This design was run with modified .lib files in place of the original ASAP7 PDK's. Gate delays, capacitances and power were changed (see the excerpt below), so these are not the results of the original ASAP7. The PDK's .lef, .gds and wire RC files are unchanged.

### config.mk
export PLATFORM = asap7
export DESIGN_NAME = spi_rx_framed
export DESIGN_NICKNAME = d
export VERILOG_FILES = /design/src/rtl/spi_pkg.sv /design/src/rtl/spi_sync.sv /design/src/rtl/spi_rx_framed.sv
export SDC_FILE = /design/constraint.sdc
export NUM_CORES = 1
export LEC_CHECK = 0
export CAP_MARGIN = 30
export CORE_MARGIN = 1
export CORE_UTILIZATION = 45
export CORNER = WC
export CTS_CLUSTER_SIZE = 14
export DETAILED_ROUTE_END_ITERATION = 16
export DONT_BUFFER_PORTS = 1
export GPL_TIMING_DRIVEN = 1
export SYNTH_ARGS = -nofsm -noshare
export SYNTH_HDL_FRONTEND = slang
export SYNTH_HIERARCHICAL = 1
export SYNTH_MINIMUM_KEEP_SIZE = 0
export SYNTH_SLANG_ARGS = --single-unit
export TNS_END_PERCENT = 30
export WC_NLDM_LIB_FILES = /design/modified/asap7sc7p5t_AO_RVT_SS_nldm_211120.lib /design/modified/asap7sc7p5t_INVBUF_RVT_SS_nldm_220122.lib /design/modified/asap7sc7p5t_OA_RVT_SS_nldm_211120.lib /design/modified/asap7sc7p5t_SIMPLE_RVT_SS_nldm_211120.lib /design/modified/asap7sc7p5t_SEQ_RVT_SS_nldm_220123.lib
### constraint.sdc
# times in ps, capacitances in fF
create_clock -name clock_i -period 364 [get_ports clock_i]
set_clock_uncertainty 10 [all_clocks]
set_input_delay 91 -clock clock_i [delete_from_list [all_inputs] [get_ports clock_i]]
set_output_delay 91 -clock clock_i [all_outputs]
set_load 0.5 [all_outputs]
### src/rtl/spi_pkg.sv
// Shared types and defaults for the framed SPI receiver.
`timescale 1ns/1ps
package spi_pkg;

    typedef struct packed {
        logic cpol;
        logic cpha;
    } spi_mode_t;

    typedef enum logic {
        IDLE   = 1'b0,
        ACTIVE = 1'b1
    } rx_state_t;

    localparam int SPI_SYNC_DEFAULT = 2;

    // Leading edge is rising for mode 0, trailing edge is rising for mode 3.
    function automatic logic sample_on_rise(input spi_mode_t mode);
        return (mode.cpol == mode.cpha);
    endfunction

endpackage

### src/rtl/spi_sync.sv
// N-stage flip-flop synchroniser with a configurable reset level.
`timescale 1ns/1ps
module spi_sync
    import spi_pkg::*;
#(
    parameter int   STAGES    = SPI_SYNC_DEFAULT,
    parameter logic RESET_VAL = 1'b0
) (
    input  logic clock_i,
    input  logic reset_i,
    input  logic d_i,
    output logic q_o
);

    logic [STAGES-1:0] sync_r;

    // Shift the asynchronous input through the stage chain.
    always_ff @(posedge clock_i) begin
        if (reset_i) begin
            sync_r <= {STAGES{RESET_VAL}};
        end else begin
            sync_r <= {sync_r[STAGES-2:0], d_i};
        end
    end

    assign q_o = sync_r[STAGES-1];

endmodule

### src/rtl/spi_rx_framed.sv
// SPI slave receiver: oversampled bus, all four modes, CS-framed words,
// valid/ready output with sticky overrun and abort pulse.
`timescale 1ns/1ps
module spi_rx_framed
    import spi_pkg::*;
#(
    parameter int WIDTH       = 8,
    parameter bit MSB_FIRST   = 1'b1,
    parameter int SYNC_STAGES = SPI_SYNC_DEFAULT
) (
    input  logic             clock_i,
    input  logic             reset_i,
    input  logic             rx_en_i,
    input  logic [1:0]       mode_i,
    input  logic             SCLK_i,
    input  logic             MISO_i,
    input  logic             CS_n_i,
    output logic [WIDTH-1:0] rx_data_o,
    output logic             rx_valid_o,
    input  logic             rx_ready_i,
    output logic             overrun_o,
    input  logic             overrun_clr_i,
    output logic             abort_o
);

    localparam int                 CNT_W      = (WIDTH > 1) ? $clog2(WIDTH) : 1;
    localparam int                 FLUSH_W    = $clog2(SYNC_STAGES + 2);
    localparam logic [FLUSH_W-1:0] FLUSH_INIT = FLUSH_W'(SYNC_STAGES + 1);
    localparam logic [CNT_W-1:0]   CNT_LAST   = CNT_W'(WIDTH - 1);

    logic sclk_s, miso_s, cs_n_s;
    logic sclk_d_r, cs_n_d_r;
    logic [FLUSH_W-1:0] flush_r;
    logic rise_r, fall_r, cs_fall_r, cs_rise_r;

    rx_state_t        state_r;
    spi_mode_t        mode_r;
    logic [CNT_W-1:0] cnt_r, cnt_next_s;
    logic [WIDTH-1:0] shift_r, shift_next_s, word_r;
    logic             done_r, abort_r, sample_s, word_done_s;

    logic [WIDTH-1:0] data_r;
    logic             valid_r, overrun_r, overrun_set_s;

    spi_sync #(.STAGES(SYNC_STAGES), .RESET_VAL(1'b0)) u_sync_sclk (
        .clock_i(clock_i), .reset_i(reset_i), .d_i(SCLK_i), .q_o(sclk_s));
    spi_sync #(.STAGES(SYNC_STAGES), .RESET_VAL(1'b0)) u_sync_miso (
        .clock_i(clock_i), .reset_i(reset_i), .d_i(MISO_i), .q_o(miso_s));
    spi_sync #(.STAGES(SYNC_STAGES), .RESET_VAL(1'b1)) u_sync_cs_n (
        .clock_i(clock_i), .reset_i(reset_i), .d_i(CS_n_i), .q_o(cs_n_s));

    // Register bus edges; edges are suppressed until the synchronisers have
    // flushed their reset levels, so a CS_n held low across reset never re-arms.
    always_ff @(posedge clock_i) begin
        if (reset_i) begin
            sclk_d_r  <= 1'b0;
            cs_n_d_r  <= 1'b1;
            flush_r   <= FLUSH_INIT;
            rise_r    <= 1'b0;
            fall_r    <= 1'b0;
            cs_fall_r <= 1'b0;
            cs_rise_r <= 1'b0;
        end else begin
            sclk_d_r <= sclk_s;
            cs_n_d_r <= cs_n_s;
            if (flush_r != '0) begin
                flush_r   <= flush_r - FLUSH_W'(1);
                rise_r    <= 1'b0;
                fall_r    <= 1'b0;
                cs_fall_r <= 1'b0;
                cs_rise_r <= 1'b0;
            end else begin
                rise_r    <= sclk_s & ~sclk_d_r;
                fall_r    <= ~sclk_s & sclk_d_r;
                cs_fall_r <= ~cs_n_s & cs_n_d_r;
                cs_rise_r <= cs_n_s & ~cs_n_d_r;
            end
        end
    end

    // Next shift/counter values for a sample edge in the active frame.
    always_comb begin
        sample_s     = (state_r == ACTIVE) &&
                       (sample_on_rise(mode_r) ? rise_r : fall_r);
        shift_next_s = shift_r;
        cnt_next_s   = cnt_r;
        word_done_s  = 1'b0;
        if (sample_s) begin
            if (MSB_FIRST) begin
                shift_next_s = {shift_r[WIDTH-2:0], miso_s};
            end else begin
                shift_next_s = {miso_s, shift_r[WIDTH-1:1]};
            end
            if (cnt_r == CNT_LAST) begin
                cnt_next_s  = '0;
                word_done_s = 1'b1;
            end else begin
                cnt_next_s = cnt_r + CNT_W'(1);
            end
        end else begin
            shift_next_s = shift_r;
            cnt_next_s   = cnt_r;
        end
    end

    // Frame FSM: the sample is applied before CS_n rising is evaluated.
    always_ff @(posedge clock_i) begin
        if (reset_i) begin
            state_r <= IDLE;
            mode_r  <= '0;
            cnt_r   <= '0;
            shift_r <= '0;
            word_r  <= '0;
            done_r  <= 1'b0;
            abort_r <= 1'b0;
        end else begin
            done_r  <= 1'b0;
            abort_r <= 1'b0;
            if (!rx_en_i) begin
                state_r <= IDLE;
            end else begin
                case (state_r)
                    IDLE: begin
                        if (cs_fall_r) begin
                            state_r <= ACTIVE;
                            mode_r  <= spi_mode_t'(mode_i);
                            cnt_r   <= '0;
                            shift_r <= '0;
                        end
                    end
                    ACTIVE: begin
                        shift_r <= shift_next_s;
                        cnt_r   <= cnt_next_s;
                        if (word_done_s) begin
                            word_r <= shift_next_s;
                            done_r <= 1'b1;
                        end
                        if (cs_rise_r) begin
                            state_r <= IDLE;
                            abort_r <= (cnt_next_s != '0);
                        end
                    end
                    default: state_r <= IDLE;
                endcase
            end
        end
    end

    assign overrun_set_s = done_r && valid_r && !rx_ready_i;

    // Output register with valid/ready handshake; overrun set beats clear.
    always_ff @(posedge clock_i) begin
        if (reset_i) begin
            data_r    <= '0;
            valid_r   <= 1'b0;
            overrun_r <= 1'b0;
        end else begin
            if (done_r && (!valid_r || rx_ready_i)) begin
                data_r  <= word_r;
                valid_r <= 1'b1;
            end else if (valid_r && rx_ready_i) begin
                valid_r <= 1'b0;
            end
            if (overrun_set_s) begin
                overrun_r <= 1'b1;
            end else if (overrun_clr_i) begin
                overrun_r <= 1'b0;
            end
        end
    end

    assign rx_data_o  = data_r;
    assign rx_valid_o = valid_r;
    assign overrun_o  = overrun_r;
    assign abort_o    = abort_r;

endmodule

### asap7_excerpts/config.mk
# From asap7/config.mk (excerpt)
# The design's config.mk overrides what is set with ?=.
export DONT_USE_CELLS          = *x1p*_ASAP7* *xp*_ASAP7*
export DONT_USE_CELLS          += SDF* ICG*
export MIN_ROUTING_LAYER       ?= M2
export MIN_CLK_ROUTING_LAYER   ?= M4
export MAX_ROUTING_LAYER       ?= M7
### asap7_excerpts/tech.lef
# From asap7/lef/asap7_tech_1x_201209.lef (excerpt)
LAYER M1
  TYPE ROUTING ;
  DIRECTION VERTICAL ;
  PITCH 0.036 ;
  WIDTH 0.018 ;
END M1
LAYER M2
  TYPE ROUTING ;
  DIRECTION HORIZONTAL ;
  WIDTH 0.018 ;
  PITCH 0.045 0.036 ;
END M2
LAYER M3
  TYPE ROUTING ;
  DIRECTION VERTICAL ;
  PITCH 0.036 ;
  WIDTH 0.018 ;
END M3
LAYER M4
  TYPE ROUTING ;
  DIRECTION HORIZONTAL ;
  PITCH 0.048 ;
  WIDTH 0.024 ;
END M4
LAYER M5
  TYPE ROUTING ;
  DIRECTION VERTICAL ;
  PITCH 0.048 ;
  WIDTH 0.024 ;
END M5
LAYER M6
  TYPE ROUTING ;
  DIRECTION HORIZONTAL ;
  PITCH 0.064 ;
  WIDTH 0.032 ;
END M6
LAYER M7
  TYPE ROUTING ;
  DIRECTION VERTICAL ;
  PITCH 0.064 ;
  WIDTH 0.032 ;
  TYPE ROUTING ;
  DIRECTION VERTICAL ;
END M7
# From asap7/lef/asap7sc7p5t_28_R_1x_220121a.lef (excerpt)
SITE asap7sc7p5t
  CLASS CORE ;
  SIZE 0.054 BY 0.270 ;
END asap7sc7p5t
### asap7_excerpts/setRC.tcl
# From asap7/setRC.tcl (excerpt)
# kohm/um and fF/um, for estimates until the routed wires are extracted.
set_layer_rc -layer M2 -resistance 4.62311E-02 -capacitance 1.84542E-01
set_layer_rc -layer M3 -resistance 3.63251E-02 -capacitance 1.53955E-01
set_layer_rc -layer M4 -resistance 2.03083E-02 -capacitance 1.89434E-01
set_layer_rc -layer M5 -resistance 1.93005E-02 -capacitance 1.71593E-01
set_layer_rc -layer M6 -resistance 1.18619E-02 -capacitance 1.76146E-01
set_layer_rc -layer M7 -resistance 1.25311E-02 -capacitance 1.47030E-01
set_wire_rc -signal -resistance 3.23151E-02 -capacitance 1.73323E-01
set_wire_rc -clock -resistance 5.13971E-02 -capacitance 1.44549E-01
### asap7_excerpts/modified/cells.lib
/* Modified .lib (not the original ASAP7 values) */
/* Excerpt of the modified library that the flow read. It holds, for a selection of cell families,
   the type with the most total area after synthesis (run 1). Some cells of the worst setup path
   after synthesis (run 1) are included. Delay tables are given for some arcs of that path, cut to
   the rows and columns near its slews and loads. Where several tables fit an arc's edges, the
   slowest sets its delay; tables that set no delay on this path are left out. The other tables are
   samples, cut to their first index points. All files have the units and conditions of the first.
   Other cells, attributes and tables are omitted. */
/* /design/modified/asap7sc7p5t_AO_RVT_SS_nldm_211120.lib (modified) */
library (asap7sc7p5t_AO_RVT_SS_nldm_211120) {
  delay_model : table_lookup;
  capacitive_load_unit (1,ff);
  leakage_power_unit : "1pW";
  time_unit : "1ps";
  voltage_unit : "1V";
  input_threshold_pct_fall : 50;
  input_threshold_pct_rise : 50;
  nom_voltage : 0.63;
  output_threshold_pct_fall : 50;
  output_threshold_pct_rise : 50;
  slew_lower_threshold_pct_fall : 10;
  slew_lower_threshold_pct_rise : 10;
  slew_upper_threshold_pct_fall : 90;
  slew_upper_threshold_pct_rise : 90;
  lu_table_template (delay_template_7x7_x1) {
    variable_1 : input_net_transition;
    variable_2 : total_output_net_capacitance;
  }
  cell (AO21x1_ASAP7_75t_R) {
    area : 0.08748;
    leakage_power () {
      value : 2042.33;
    }
    pin (Y) {
      direction : output;
      function : "(A1 * A2) + (B)";
      timing () {
        related_pin : "A1";
        timing_sense : positive_unate;
        timing_type : combinational;
        cell_rise (delay_template_7x7_x1) {
          index_1 ("5, 10, 20");
          index_2 ("0.72, 1.44, 2.88");
          values ( \
            "27.7194, 33.6178, 44.4852", \
            "29.1378, 35.0398, 45.9056", \
            "31.8814, 37.7448, 48.6142" \
          );
        }
      }
    }
    pin (A1) {
      direction : input;
      capacitance : 0.380734;
      rise_capacitance : 0.380734;
      fall_capacitance : 0.375224;
    }
    pin (A2) {
      direction : input;
      capacitance : 0.390906;
      rise_capacitance : 0.39073;
      fall_capacitance : 0.390906;
    }
    pin (B) {
      direction : input;
      capacitance : 0.391564;
      rise_capacitance : 0.388752;
      fall_capacitance : 0.391564;
    }
  }
}
/* /design/modified/asap7sc7p5t_INVBUF_RVT_SS_nldm_220122.lib (modified) */
library (asap7sc7p5t_INVBUF_RVT_SS_nldm_211120) {
  lu_table_template (delay_template_7x7_x1) {
    variable_1 : input_net_transition;
    variable_2 : total_output_net_capacitance;
  }
  cell (BUFx2_ASAP7_75t_R) {
    area : 0.0729;
    leakage_power () {
      value : 1338.99;
    }
    pin (Y) {
      direction : output;
      function : "A";
      timing () {
        related_pin : "A";
        timing_sense : positive_unate;
        timing_type : combinational;
        cell_fall (delay_template_7x7_x1) {
          index_1 ("5, 10, 20, 40");
          index_2 ("5.76, 11.52");
          values ( \
            "40.2369, 54.6986", \
            "41.8852, 56.3616", \
            "45.5072, 60.0092", \
            "52.5143, 66.8659" \
          );
        }
      }
    }
    pin (A) {
      direction : input;
      capacitance : 0.531825;
      rise_capacitance : 0.531825;
      fall_capacitance : 0.531694;
    }
  }
  cell (INVx1_ASAP7_75t_R) {
    area : 0.04374;
    leakage_power () {
      value : 792.017;
    }
    pin (Y) {
      direction : output;
      function : "!A";
      timing () {
        related_pin : "A";
        timing_sense : negative_unate;
        timing_type : combinational;
        cell_rise (delay_template_7x7_x1) {
          index_1 ("5, 10, 20");
          index_2 ("0.72, 1.44, 2.88");
          values ( \
            "7.05458, 10.3825, 16.9539", \
            "8.3109, 11.6618, 18.2407", \
            "10.7991, 14.2204, 20.8141" \
          );
        }
      }
    }
    pin (A) {
      direction : input;
      capacitance : 0.434075;
      rise_capacitance : 0.434075;
      fall_capacitance : 0.433584;
    }
  }
}
/* /design/modified/asap7sc7p5t_OA_RVT_SS_nldm_211120.lib (modified) */
library (asap7sc7p5t_OA_RVT_SS_nldm_211120) {
  lu_table_template (delay_template_7x7_x1) {
    variable_1 : input_net_transition;
    variable_2 : total_output_net_capacitance;
  }
  power_lut_template (power_template_7x7_x1) {
    variable_1 : input_transition_time;
    variable_2 : total_output_net_capacitance;
  }
  cell (OAI22x1_ASAP7_75t_R) {
    area : 0.1458;
    leakage_power () {
      value : 2794.59;
    }
    pin (Y) {
      direction : output;
      function : "(!A1 * !A2) + (!B1 * !B2)";
      timing () {
        related_pin : "B1";
        timing_sense : negative_unate;
        timing_type : combinational;
        when : "(A1 * A2 * !B2)";
        cell_rise (delay_template_7x7_x1) {
          index_1 ("20, 40, 80");
          index_2 ("0.72, 1.44");
          values ( \
            "23.1318, 28.1301", \
            "27.9275, 33.4813", \
            "34.7138, 41.4204" \
          );
        }
      }
      internal_power () {
        related_pin : "B2";
        when : "(!A1 * A2 * !B1)";
        rise_power (power_template_7x7_x1) {
          index_1 ("5, 10, 20");
          index_2 ("0.72, 1.44");
          values ( \
            "0.269719, 0.270573", \
            "0.26643, 0.266867", \
            "0.26368, 0.262748" \
          );
        }
      }
    }
    pin (A1) {
      direction : input;
      capacitance : 0.877872;
      rise_capacitance : 0.870863;
      fall_capacitance : 0.877872;
    }
    pin (A2) {
      direction : input;
      capacitance : 1.00106;
      rise_capacitance : 1.00106;
      fall_capacitance : 0.999274;
    }
    pin (B1) {
      direction : input;
      capacitance : 0.801155;
      rise_capacitance : 0.801155;
      fall_capacitance : 0.798923;
    }
    pin (B2) {
      direction : input;
      capacitance : 0.924238;
      rise_capacitance : 0.924238;
      fall_capacitance : 0.914413;
    }
  }
}
/* /design/modified/asap7sc7p5t_SIMPLE_RVT_SS_nldm_211120.lib (modified) */
library (asap7sc7p5t_SIMPLE_RVT_SS_nldm_211120) {
  lu_table_template (delay_template_7x7_x1) {
    variable_1 : input_net_transition;
    variable_2 : total_output_net_capacitance;
  }
  power_lut_template (power_template_7x7_x1) {
    variable_1 : input_transition_time;
    variable_2 : total_output_net_capacitance;
  }
  cell (AND2x2_ASAP7_75t_R) {
    area : 0.08748;
    pin (Y) {
      direction : output;
      function : "(A * B)";
      timing () {
        related_pin : "B";
        timing_sense : positive_unate;
        timing_type : combinational;
        cell_fall (delay_template_7x7_x1) {
          index_1 ("10, 20");
          index_2 ("1.44, 2.88");
          values ( \
            "36.4614, 42.1523", \
            "40.7874, 46.4754" \
          );
        }
      }
    }
    pin (A) {
      direction : input;
      capacitance : 0.429596;
      rise_capacitance : 0.429596;
      fall_capacitance : 0.419668;
    }
    pin (B) {
      direction : input;
      capacitance : 0.470772;
      rise_capacitance : 0.470292;
      fall_capacitance : 0.470772;
    }
  }
  cell (AND3x1_ASAP7_75t_R) {
    area : 0.08748;
    leakage_power () {
      value : 1990.3;
    }
    pin (Y) {
      direction : output;
      function : "(A * B * C)";
    }
    pin (A) {
      direction : input;
      capacitance : 0.526721;
      rise_capacitance : 0.525164;
      fall_capacitance : 0.526721;
    }
    pin (B) {
      direction : input;
      capacitance : 0.490688;
      rise_capacitance : 0.490688;
      fall_capacitance : 0.481905;
    }
    pin (C) {
      direction : input;
      capacitance : 0.489929;
      rise_capacitance : 0.489929;
      fall_capacitance : 0.479449;
    }
  }
  cell (NAND2x1_ASAP7_75t_R) {
    area : 0.08748;
    leakage_power () {
      value : 1540.05;
    }
    pin (Y) {
      direction : output;
      function : "(!A) + (!B)";
      timing () {
        related_pin : "A";
        timing_sense : negative_unate;
        timing_type : combinational;
        cell_rise (delay_template_7x7_x1) {
          index_1 ("5, 10, 20");
          index_2 ("0.72, 1.44, 2.88");
          values ( \
            "14.0395, 18.4912, 27.2071", \
            "15.5816, 20.0715, 28.8236", \
            "18.8996, 23.3623, 32.1147" \
          );
        }
      }
      internal_power () {
        related_pin : "B";
        rise_power (power_template_7x7_x1) {
          index_1 ("5, 10");
          index_2 ("0.72, 1.44");
          values ( \
            "0.184252, 0.190016", \
            "0.176685, 0.183901" \
          );
        }
      }
    }
    pin (A) {
      direction : input;
      capacitance : 0.702923;
      rise_capacitance : 0.702923;
      fall_capacitance : 0.678239;
    }
    pin (B) {
      direction : input;
      capacitance : 0.702577;
      rise_capacitance : 0.702508;
      fall_capacitance : 0.702577;
    }
  }
  cell (NOR2x1_ASAP7_75t_R) {
    area : 0.08748;
    leakage_power () {
      value : 1798.86;
    }
    pin (Y) {
      direction : output;
      function : "(!A * !B)";
      timing () {
        related_pin : "A";
        timing_sense : negative_unate;
        timing_type : combinational;
        cell_rise (delay_template_7x7_x1) {
          index_1 ("5, 10");
          index_2 ("0.72, 1.44, 2.88");
          values ( \
            "12.2713, 16.3634, 24.4583", \
            "13.7076, 17.83, 25.9582" \
          );
        }
      }
    }
    pin (A) {
      direction : input;
      capacitance : 0.695752;
      rise_capacitance : 0.675688;
      fall_capacitance : 0.695752;
    }
    pin (B) {
      direction : input;
      capacitance : 0.707184;
      rise_capacitance : 0.707184;
      fall_capacitance : 0.705909;
    }
  }
  cell (OR3x1_ASAP7_75t_R) {
    area : 0.08748;
    leakage_power () {
      value : 973.409;
    }
    pin (Y) {
      direction : output;
      function : "(A) + (B) + (C)";
      timing () {
        related_pin : "C";
        timing_sense : positive_unate;
        timing_type : combinational;
        cell_fall (delay_template_7x7_x1) {
          index_1 ("5, 10, 20, 40");
          index_2 ("0.72, 1.44");
          values ( \
            "28.0368, 31.6276", \
            "28.7841, 32.3783", \
            "30.0884, 33.677", \
            "32.475, 36.0593" \
          );
        }
      }
    }
    pin (A) {
      direction : input;
      capacitance : 0.494261;
      rise_capacitance : 0.494261;
      fall_capacitance : 0.493595;
    }
    pin (B) {
      direction : input;
      capacitance : 0.459813;
      rise_capacitance : 0.453878;
      fall_capacitance : 0.459813;
    }
    pin (C) {
      direction : input;
      capacitance : 0.460282;
      rise_capacitance : 0.452241;
      fall_capacitance : 0.460282;
    }
  }
  cell (XNOR2x1_ASAP7_75t_R) {
    area : 0.17496;
    leakage_power () {
      value : 2692.14;
    }
    pin (Y) {
      direction : output;
      function : "(A * B) + (!A * !B)";
    }
    pin (A) {
      direction : input;
      capacitance : 1.37917;
      rise_capacitance : 1.36734;
      fall_capacitance : 1.37917;
    }
    pin (B) {
      direction : input;
      capacitance : 1.3879;
      rise_capacitance : 1.3822;
      fall_capacitance : 1.3879;
    }
  }
  cell (XOR2x2_ASAP7_75t_R) {
    area : 0.16038;
    pin (Y) {
      direction : output;
      function : "(A * !B) + (!A * B)";
      timing () {
        related_pin : "A";
        timing_sense : positive_unate;
        timing_type : combinational;
        when : "!B";
        cell_fall (delay_template_7x7_x1) {
          index_1 ("40, 80");
          index_2 ("1.44, 2.88");
          values ( \
            "38.3127, 42.4975", \
            "47.0024, 51.328" \
          );
        }
      }
    }
    pin (A) {
      direction : input;
      capacitance : 0.838782;
      rise_capacitance : 0.775672;
      fall_capacitance : 0.838782;
    }
    pin (B) {
      direction : input;
      capacitance : 0.892144;
      rise_capacitance : 0.892144;
      fall_capacitance : 0.88422;
    }
  }
}
/* /design/modified/asap7sc7p5t_SEQ_RVT_SS_nldm_220123.lib (modified) */
library (asap7sc7p5t_SEQ_RVT_SS_nldm_220123) {
  lu_table_template (delay_template_7x7) {
    variable_1 : input_net_transition;
    variable_2 : total_output_net_capacitance;
  }
  power_lut_template (passive_power_template_7x1) {
    variable_1 : input_transition_time;
  }
  cell (DFFHQNx1_ASAP7_75t_R) {
    area : 0.2916;
    leakage_power () {
      value : 2455.63;
    }
    pin (QN) {
      direction : output;
      function : "IQN";
      timing () {
        related_pin : "CLK";
        timing_sense : non_unate;
        timing_type : rising_edge;
        cell_fall (delay_template_7x7) {
          index_1 ("5, 10");
          index_2 ("2.88, 5.76");
          values ( \
            "70.4569, 85.3078", \
            "71.8779, 86.7329" \
          );
        }
      }
    }
    pin (CLK) {
      direction : input;
      capacitance : 0.334978;
      rise_capacitance : 0.334925;
      fall_capacitance : 0.334978;
      internal_power () {
        when : "(!D * !QN)";
        fall_power (passive_power_template_7x1) {
          index_1 ("5, 10");
          values ( \
            "0.406172, 0.404279" \
          );
        }
      }
    }
    pin (D) {
      direction : input;
      capacitance : 0.393545;
      rise_capacitance : 0.393545;
      fall_capacitance : 0.388993;
    }
    ff (IQN,IQNN) {
      clocked_on : "CLK";
      next_state : "!D";
    }
  }
}
The following results are with the modified .lib, not the original.
## Use of the excerpt's cells after synthesis (run 1)

Instances and area:

| library cell | count | area (um2) |
|---|---|---|
| DFFHQNx1 | 47 | 13.705 |
| OAI22x1 | 17 | 2.479 |
| NAND2x1 | 16 | 1.400 |
| BUFx2 | 17 | 1.239 |
| INVx1 | 26 | 1.137 |
| OR3x1 | 8 | 0.700 |
| AND3x1 | 6 | 0.525 |
| NOR2x1 | 6 | 0.525 |
| AND2x2 | 5 | 0.437 |
| AO21x1 | 5 | 0.437 |
| XNOR2x1 | 1 | 0.175 |
| XOR2x2 | 1 | 0.160 |
| types not in the excerpt (12) | 32 | 3.587 |
| total | 187 | 26.506 |

## Slew, load and delay along the worst setup path after synthesis (run 1)

OpenSTA, ideal clock, no wires.

- Path kind: reg2reg
- Clock arrival at the launching flip-flop: 0.0 ps

Arcs:

| library cell | arc | transitions | slew at the input (ps) | load (fF) | arc delay (ps) |
|---|---|---|---|---|---|
| DFFHQNx1 | CLK to QN | rise to fall | 0.0 | 2.90 | 69.1 |
| XOR2x2 | A to Y | fall to fall | 43.0 | 1.31 | 38.6 |
| OR3x1 | C to Y | fall to fall | 14.0 | 1.25 | 32.0 |
| AND2x2 | B to Y | fall to fall | 15.9 | 1.10 | 37.7 |
| OR5x1 | E to Y | fall to fall | 16.8 | 0.53 | 46.3 |
| BUFx2 | A to Y | fall to fall | 15.6 | 6.39 | 45.5 |
| OAI22x1 | B1 to Y | fall to rise | 38.5 | 0.39 | 25.1 |

- Data arrival time: 294.3 ps
- Data required time: 330.4 ps
- Setup slack: 36.1 ps

The following results are with the modified .lib, not the original.
==> flow_metrics.env, run 1 <==
export IMPL_cts_tree="done"
export IMPL_drc=0
export IMPL_fin_cells=243
export IMPL_netlist_area_um2=26.51
export IMPL_fin_area_um2=28.18
export IMPL_final_util=0.4896
export IMPL_antenna_left=0
export IMPL_synthTopCellsByArea="DFFHQNx1 (52%), OAI22x1 (9.4%), NAND2x1 (5.3%), OA211x2 (4.8%), BUFx2 (4.7%)"
export IMPL_dp_cells=228
export IMPL_htree_levels=2
export IMPL_wirelength_um=336
export IMPL_grt_pass1_wl_um=566
export IMPL_hp_class="in2reg"
export IMPL_gp_congestion=0.4973
export IMPL_drt_iter0_markers=20
export IMPL_num_io_pins=21
export IMPL_yosysTopAreaCell="DFFHQNx1"
export IMPL_grt_overflow=0
export IMPL_netlist_instances=187
export IMPL_rsz0062_at_grt="false"
export IMPL_vias=1414
export IMPL_path_clk_slew_ps=53
export IMPL_die_h_um=9.674
export IMPL_synth_top_area_frac=0.5171
export IMPL_finalPower_mw=0.1683
export IMPL_power_density_mw_per_mm2=5970
export IMPL_die_area_um2=93.59
export IMPL_relSlewSlack=0.5807
export IMPL_p_leak_nw=315.2
export IMPL_setup_viol=0
export IMPL_antenna_cells=0
export IMPL_dr_pass1_iters=2
export IMPL_synth_seq_cells=47
export IMPL_synth_main_ff_cell="DFFHQNx1"
export IMPL_synth_cell_types=24
export IMPL_wire_per_inst_um=1.383
export IMPL_core_area_um2=57.56
export IMPL_clockRootBuffer="BUFx2"
export IMPL_final_min_clock_period_ps=332.5
export IMPL_tns_ps=0
export IMPL_viasPerCell=5.819
export IMPL_nNetsFinal=196
export IMPL_yosysWarnings=35
export IMPL_hold_violations=0
export IMPL_cts_num_sinks=47
export IMPL_num_fill_cells=304
export IMPL_period_share=0.9135
export IMPL_clock_path_buffers=2
export IMPL_crit_required_ps=413
export IMPL_synth_commonest_cells="DFFHQNx1 (47), INVx1 (26), BUFx2 (17), OAI22x1 (17), NAND2x1 (16)"
export IMPL_drv_cap=0
export IMPL_grt_usage=0.04975
export IMPL_num_rows=28
export IMPL_status="completed"
export IMPL_layout_drive_gt1_share=0.2460
export IMPL_synth_seq_area_share=0.5171
export IMPL_final_max_slew_viol_count=0
export IMPL_peakVddDrop_v=0.001224
export IMPL_endpoint_kind="register"
export IMPL_postSynthAreaPerCell_um2=0.1417
export IMPL_grt_max_degree=17
export IMPL_syn_nets=197
export IMPL_max_freq_ghz=3.007
export IMPL_initial_utilization=0.4605
export IMPL_synth_most_common_cell="DFFHQNx1"
export IMPL_crit_chain="XOR2x2 > OR3x1 > AND2x2 > OR5x1 > OAI22x1"
export IMPL_crit_arrival_ps=381
export IMPL_worst_r2r_cell_count=5
export IMPL_cp_max_fo=8
export IMPL_worst_pin_slew_ps=134.2
export IMPL_path_buf_inv=0
export IMPL_clock_latency_ps=79
export IMPL_crit_family="simple AND/OR/NAND/NOR gates"
export IMPL_async_flop_share=0
export IMPL_placed_area_um2=26.97
export IMPL_first_global_vias=1343
export IMPL_crit_slowest_cell="DFFHQNx1"
export IMPL_portBuffers=0
export IMPL_worst_path_stages=5
export IMPL_startpoint_type="register"
export IMPL_cts_resized=0
export IMPL_hold_depth=3
export IMPL_critPathMaxStageDelay_ps=84
export IMPL_dpl_hpwl_um=254.7
export IMPL_die_w_um=9.674
export IMPL_synthToLayoutAreaGrowth_pct=6.327
export IMPL_critPathKind="reg2reg"
export IMPL_cts_buffers=5
[cell families after synthesis]
kind of cell,after synthesis,share of synthesized area
AND/OR/NAND/NOR,51,0.1788
flip-flops,47,0.5171
XOR/XNOR,2,0.01265
buffers and inverters,46,0.09956
AO/OA/AOI/OAI,41,0.1920
[through the flow]
stage                     setup WS, ps  hold WS (ps)
after floorplan                  36.10         41.02
after global placement           25.45         42.64
after detailed placement         17.33         42.32
after CTS                        6.813         2.595
after global routing             22.55         1.069
final                            31.49         9.994
[metal layers]
layer	vias to the layer above	routed length, um	GRT usage
M7	-	0	0
M6	0	0	0
M5	0	15	0.02302
M4	18	27	0.02793
M3	40	163	0.09830
M2	752	131	0.09496
M1	604	-	-
[final timing paths]
path	end	slack, ps	start
worst max-delay path	word_r[3]	31	mode_r[0]
worst min-delay path	cs_fall_r	10	reset_i
worst max register to register	word_r[3]	31	mode_r[0]
worst min register to register	u_sync_cs_n/sync_r[1]	42	u_sync_cs_n/sync_r[0]
[where the power goes]
group / internal, mW / switching, mW / total [mW]
Clock: 0.0193 / 0.0305 / 0.0498
Sequential: 0.109 / 0.000945 / 0.110
Combinational: 0.00433 / 0.00404 / 0.00858
Total: 0.132 / 0.0355 / 0.168
[worst reg2reg max path, delay by kind of cell (launching register included)]
| kind | cells | stage delay [ps] |
|---|---|---|
| simple gates | 3 | 149 |
| flops | 1 | 84 |
| compound gates | 1 | 31 |
| xor+xnor | 1 | 40 |
[layout make-up]
| class | instances | area [um^2] | area share |
|---|---|---|---|
| repair buffers | 10 | 0.8019 | 0.02845 |
| multi-input cells | 94 | 10.16 | 0.3606 |
| flip-flops and latches | 47 | 13.71 | 0.4863 |
| inverters | 28 | 1.254 | 0.04449 |
| well taps | 56 | 1.633 | 0.05794 |
| clock buffers | 7 | 0.5395 | 0.01914 |
| clock inverters | 1 | 0.08748 | 0.003104 |
[registers in the layout, indices dropped and copies added (netlist names), 2 cells and up]
register and count:
u_sync_cs_n/sync_r 2, u_sync_sclk/sync_r 2, u_sync_miso/sync_r 2, cnt_r 3, word_r 8, flush_r 2
mode_r 2, shift_r 7, rx_data_o 8
[layout by cell type (no fill, tap or decap), types with 2 or more instances in the layout]
master | synthesis | routed
OAI22x1 | 17 | 17
INVx1 | 26 | 26
OR5x1 | 3 | 3
OR2x2 | 3 | 3
INVx2 | 2 | 2
NAND2x1 | 16 | 16
AND2x2 | 5 | 5
OAI21x1 | 2 | 2
DFFHQNx1 | 47 | 47
AND2x4 | 2 | 2
OR3x1 | 8 | 8
AO21x1 | 5 | 5
BUFx3 | 0 | 2
OA21x2 | 2 | 2
OA211x2 | 11 | 11
AOI21x1 | 3 | 3
NOR2x1 | 6 | 6
BUFx2 | 17 | 14
AND3x1 | 6 | 6
[timing repair]
action / CTS / global route
endpoints found under the setup margin: 0 / 3
setup buffers: 0 / 1
hold buffers: 3 / 3
endpoints found under the hold margin: 7 / 4
(Power assumes the default switching activity.)
==> run 2: changes to the inputs <==
CTS_BUF_LIST = BUFx4_ASAP7_75t_R BUFx8_ASAP7_75t_R   (was default)
The following results are with the modified .lib, not the original.
==> run 2 against run 1 <==
Register-to-register slack improved by 3 ps. Non-clock buffer count shrank 3. Critical path depth is the same. Clock power up 21%. Setup slack improved by 3.3 ps. Combinational power shrank 7.2%. Cell area decreased by 0.16%. Largest cell class unchanged. Flip-flop and latch count unchanged.
==> flow_metrics.env, run 2 (synthesized netlist as in run 1, its figures left out) <==
export IMPL_portBuffers=0
export IMPL_reg2reg_slack_ps=35
export IMPL_dr_pass1_iters=2
export IMPL_nNetsFinal=193
export IMPL_cts_tree="done"
export IMPL_drt_iter0_markers=14
export IMPL_final_cell_mix="DFFHQNx1 (47), INVx1 (26), OAI22x1 (17)"
export IMPL_peakVddDrop_v=0.001394
export IMPL_layout_drive_gt1_share=0.2337
export IMPL_hp_class="in2reg"
export IMPL_tns_ps=0
export IMPL_dr_max_layer_used="M5"
export IMPL_first_global_vias=1342
export IMPL_period_share=0.9044
export IMPL_fin_area_um2=28.14
export IMPL_dp_cells=228
export IMPL_num_io_pins=21
export IMPL_viasPerCell=5.854
export IMPL_startpoint_type="register"
export IMPL_hold_violations=0
export IMPL_finalPower_mw=0.1785
export IMPL_crit_required_ps=415
export IMPL_die_area_um2=93.59
export IMPL_critPathKind="reg2reg"
export IMPL_initial_utilization=0.4605
export IMPL_final_max_slew_viol_count=0
export IMPL_placed_area_um2=26.97
export IMPL_die_w_um=9.674
export IMPL_gp_congestion=0.4973
export IMPL_antenna_cells=0
export IMPL_hold_slack_ps=4.328
export IMPL_relSlewSlack=0.5807
export IMPL_path_clk_slew_ps=33
export IMPL_grt_max_degree=17
export IMPL_die_h_um=9.674
export IMPL_vias=1405
export IMPL_final_min_clock_period_ps=329.2
export IMPL_power_density_mw_per_mm2=6345
export IMPL_max_freq_ghz=3.038
export IMPL_hold_depth=1
export IMPL_place_ws_ps=17.33
export IMPL_rsz0062_at_grt="false"
export IMPL_worst_r2r_cell_count=5
export IMPL_num_rows=28
export IMPL_final_util=0.4889
export IMPL_wirelength_um=332
export IMPL_mostFrequentLayoutCell="DFFHQNx1"
export IMPL_status="completed"
export IMPL_drc=0
export IMPL_dpl_hpwl_um=254.7
export IMPL_wire_per_inst_um=1.383
export IMPL_synthToLayoutAreaGrowth_pct=6.162
export IMPL_grt_overflow=0
export IMPL_cp_max_fo=8
export IMPL_setup_viol=0
export IMPL_dr_wl_m3_um=158
export IMPL_cts_buffers=5
export IMPL_grt_pass1_wl_um=560
export IMPL_clockRootBuffer="BUFx4"
export IMPL_num_fill_cells=296
export IMPL_antenna_left=0
export IMPL_clock_path_buffers=2
export IMPL_clock_latency_ps=80
export IMPL_grt_usage=0.04919
export IMPL_p_leak_nw=316.0
export IMPL_cts_num_sinks=47
export IMPL_m2_length_um=130
export IMPL_route_m4_wl_um=26
export IMPL_drv_cap=0
export IMPL_worst_pin_slew_ps=134.2
export IMPL_htree_levels=2
export IMPL_worst_slack_ps=34.81
export IMPL_fin_cells=240
export IMPL_core_area_um2=57.56
export IMPL_crit_arrival_ps=380
export IMPL_endpoint_kind="register"
run 2: cell count changes in the layout (fill, tap and decap cells not counted):
cell,previous run,this run
BUFx4,0,7
BUFx2,14,6
BUFx3,2,0
run 2: metal layers:
| layer | track usage | vias to the layer above |
|---|---|---|
| M1 | - | 598 |
| M2 | 0.09372 | 745 |
| M3 | 0.09656 | 41 |
| M6 | 0 | 0 |
| M4 | 0.02838 | 21 |
| M5 | 0.02302 | 0 |
| M7 | 0 | - |
run 2: path summary, 6_finish.rpt:
check | start | end
worst max-delay path | mode_r[0] | word_r[1]
worst min-delay path | rx_en_i | state_r
worst max register to register | mode_r[0] | word_r[1]
worst min register to register | u_sync_cs_n/sync_r[0] | u_sync_cs_n/sync_r[1]
run 2: power breakdown:
part / switching (mW) / total (mW) / internal (mW)
sequential: 0.000945 / 0.110 / 0.109
clock: 0.0306 / 0.0602 / 0.0295
combinational: 0.00373 / 0.00796 / 0.00402
total: 0.0353 / 0.179 / 0.143
run 2: repair_timing:
item	4_1_cts	5_1_grt
setup buffers	0	1
hold buffers	2	1
resized for setup	0	0
hold endpoints to repair	5	1
setup endpoints to repair	0	1
run 2: layout make-up:
type,instances,area (um^2),area share
clock buffers,7,0.7144,0.02539
clock inverters,1,0.08748,0.003109
inverters,28,1.254,0.04456
multi-input cells,94,10.16,0.3611
flip-flops and latches,47,13.71,0.4870
well taps,56,1.633,0.05803
repair buffers,7,0.5832,0.02073
run 2: critical path: stages (launching register included):
cell	delay, ps
DFFHQNx1	80
XOR2x2	41
OR3x1	33
AND2x2	39
OR5x1	76
OAI22x1	30
==> run 3: changes to the inputs <==
MAX_ROUTING_LAYER = M5   (was default)
The following results are with the modified .lib, not the original.
==> run 3 against run 2 <==
Total power decreased by 0.23%. Critical path depth unchanged. Utilization unchanged. Sequential power about the same. Register-to-register slack improved by 3 ps.
==> flow_metrics.env, run 3 (synthesized netlist as in run 1, its figures left out) <==
export IMPL_status="completed"
export IMPL_place_ws_ps=17.56
export IMPL_path_clk_slew_ps=33
export IMPL_p_switching_mw=0.03488
export IMPL_wire_per_inst_um=1.383
export IMPL_critPathKind="reg2reg"
export IMPL_nNetsFinal=193
export IMPL_hp_class="in2reg"
export IMPL_cts_resized=0
export IMPL_drt_iter0_markers=16
export IMPL_antenna_cells=0
export IMPL_cts_buffers=5
export IMPL_period_share=0.8962
export IMPL_grt_max_degree=17
export IMPL_path_buf_inv=0
export IMPL_antenna_left=0
export IMPL_worst_slack_ps=37.78
export IMPL_m2_length_um=127
export IMPL_p_leak_nw=316.1
export IMPL_wirelength_um=332
export IMPL_first_global_vias=1347
export IMPL_portBuffers=0
export IMPL_drc=0
export IMPL_p_sw_frac=0.1958
export IMPL_clock_latency_ps=79
export IMPL_power_share_combinational=0.045
export IMPL_peakVddDrop_v=0.001221
export IMPL_grt_overflow=0
export IMPL_drv_cap=0
export IMPL_tns_ps=0
export IMPL_vias=1403
export IMPL_dpl_hpwl_um=255.8
export IMPL_final_min_clock_period_ps=326.2
export IMPL_placed_area_um2=26.97
export IMPL_finalPower_mw=0.1781
export IMPL_setup_viol=0
export IMPL_layout_drive_gt1_share=0.2337
export IMPL_grt_pass1_wl_um=551
export IMPL_relSlewSlack=0.5739
export IMPL_die_w_um=9.674
export IMPL_synthToLayoutAreaGrowth_pct=6.162
export IMPL_core_area_um2=57.56
export IMPL_gp_congestion=0.4957
export IMPL_grt_usage=0.06260
export IMPL_cp_max_fo=8
export IMPL_rsz0062_at_grt="false"
export IMPL_startpoint_type="register"
export IMPL_critPathMaxStageDelay_ps=79
export IMPL_endpoint_kind="register"
export IMPL_mostFrequentLayoutCell="DFFHQNx1"
export IMPL_crit_required_ps=414
export IMPL_num_rows=28
export IMPL_final_max_slew_viol_count=0
export IMPL_power_density_mw_per_mm2=6330
export IMPL_crit_family="simple AND/OR/NAND/NOR gates"
export IMPL_initial_utilization=0.4605
export IMPL_crit_arrival_ps=376
export IMPL_crit_chain="XOR2x2 > OR3x1 > AND2x2 > OR5x1 > OAI22x1"
export IMPL_max_freq_ghz=3.065
export IMPL_route_m4_wl_um=30
export IMPL_die_h_um=9.674
export IMPL_p_int_mw=0.1429
export IMPL_htree_levels=2
export IMPL_fin_cells=240
export IMPL_power_frac_seq=0.620
export IMPL_die_area_um2=93.59
export IMPL_dr_pass1_iters=2
export IMPL_worst_pin_slew_ps=136.3
export IMPL_viasPerCell=5.846
export IMPL_clockRootBuffer="BUFx4"
export IMPL_hold_violations=0
export IMPL_dp_cells=228
export IMPL_dr_wl_m3_um=159
export IMPL_final_cell_mix="DFFHQNx1 (47), INVx1 (26), OAI22x1 (17)"
export IMPL_num_io_pins=21
export IMPL_fin_area_um2=28.14
export IMPL_crit_slowest_cell="DFFHQNx1"
export IMPL_clkPwrFrac=0.335
export IMPL_cts_tree="done"
export IMPL_clock_path_buffers=2
export IMPL_cts_num_sinks=47
==> run 3: cell counts in the layout (fill, tap and decap cells not counted) <==
No cell type changed its count.
==> run 3: power by group through the flow <==
stage	clock network, mW	registers, mW	logic [mW]
after global placement	0	0.115	0.00698
after floorplan	0	0.114	0.00740
final	0.0597	0.110	0.00799
after detailed placement	0	0.115	0.00707
after CTS	0.0611	0.110	0.00738
after global routing	0.0646	0.110	0.00849
==> run 3: routing by layer <==
metal  vias to the layer above  share of wire  track usage
M3                          52           0.48      0.09830
M1                         598              -            -
M2                         737           0.38      0.09087
M7                           -              0            -
M6                           0              0            -
M4                          16          0.090      0.02658
M5                           0          0.042      0.01973
==> run 3: timing repair <==
item,in CTS,in global routing
setup buffers,0,1
hold endpoints to repair,4,2
hold buffers,1,2
setup endpoints to repair,0,1
==> run 3: worst reg2reg max path, stage delays in order, from the launching register on <==
cell and delay (ps):
DFFHQNx1 79, XOR2x2 40, OR3x1 33, AND2x2 39, OR5x1 76, OAI22x1 31
==> run 3: worst paths after layout <==
check                   startpoint  slack [ps]  depth (start not counted)                    end
max                      mode_r[0]          38                          5              word_r[3]
min reg2reg  u_sync_miso/sync_r[0]          44                          1  u_sync_miso/sync_r[1]
max reg2reg              mode_r[0]          38                          5              word_r[3]
min                        rx_en_i           6                          1                state_r
==> run 3: cell type report <==
cell class	count	area [um^2]
fillers	290	29.42
clock inverters	1	0.08748
flip-flops and latches	47	13.71
inverters	28	1.254
well taps	56	1.633
clock buffers	7	0.7144
repair buffers	7	0.5832
multi-input cells	94	10.16
==> run 3: stage by stage <==
step / utilization / hold WS [ps]
global placement: 0.4686 / 42.64
finish: 0.4889 / 5.568
global route: 0.4889 / 1.291
floorplan: - / 41.02
CTS: 0.4838 / 0.5615
detailed placement: 0.4686 / 42.83
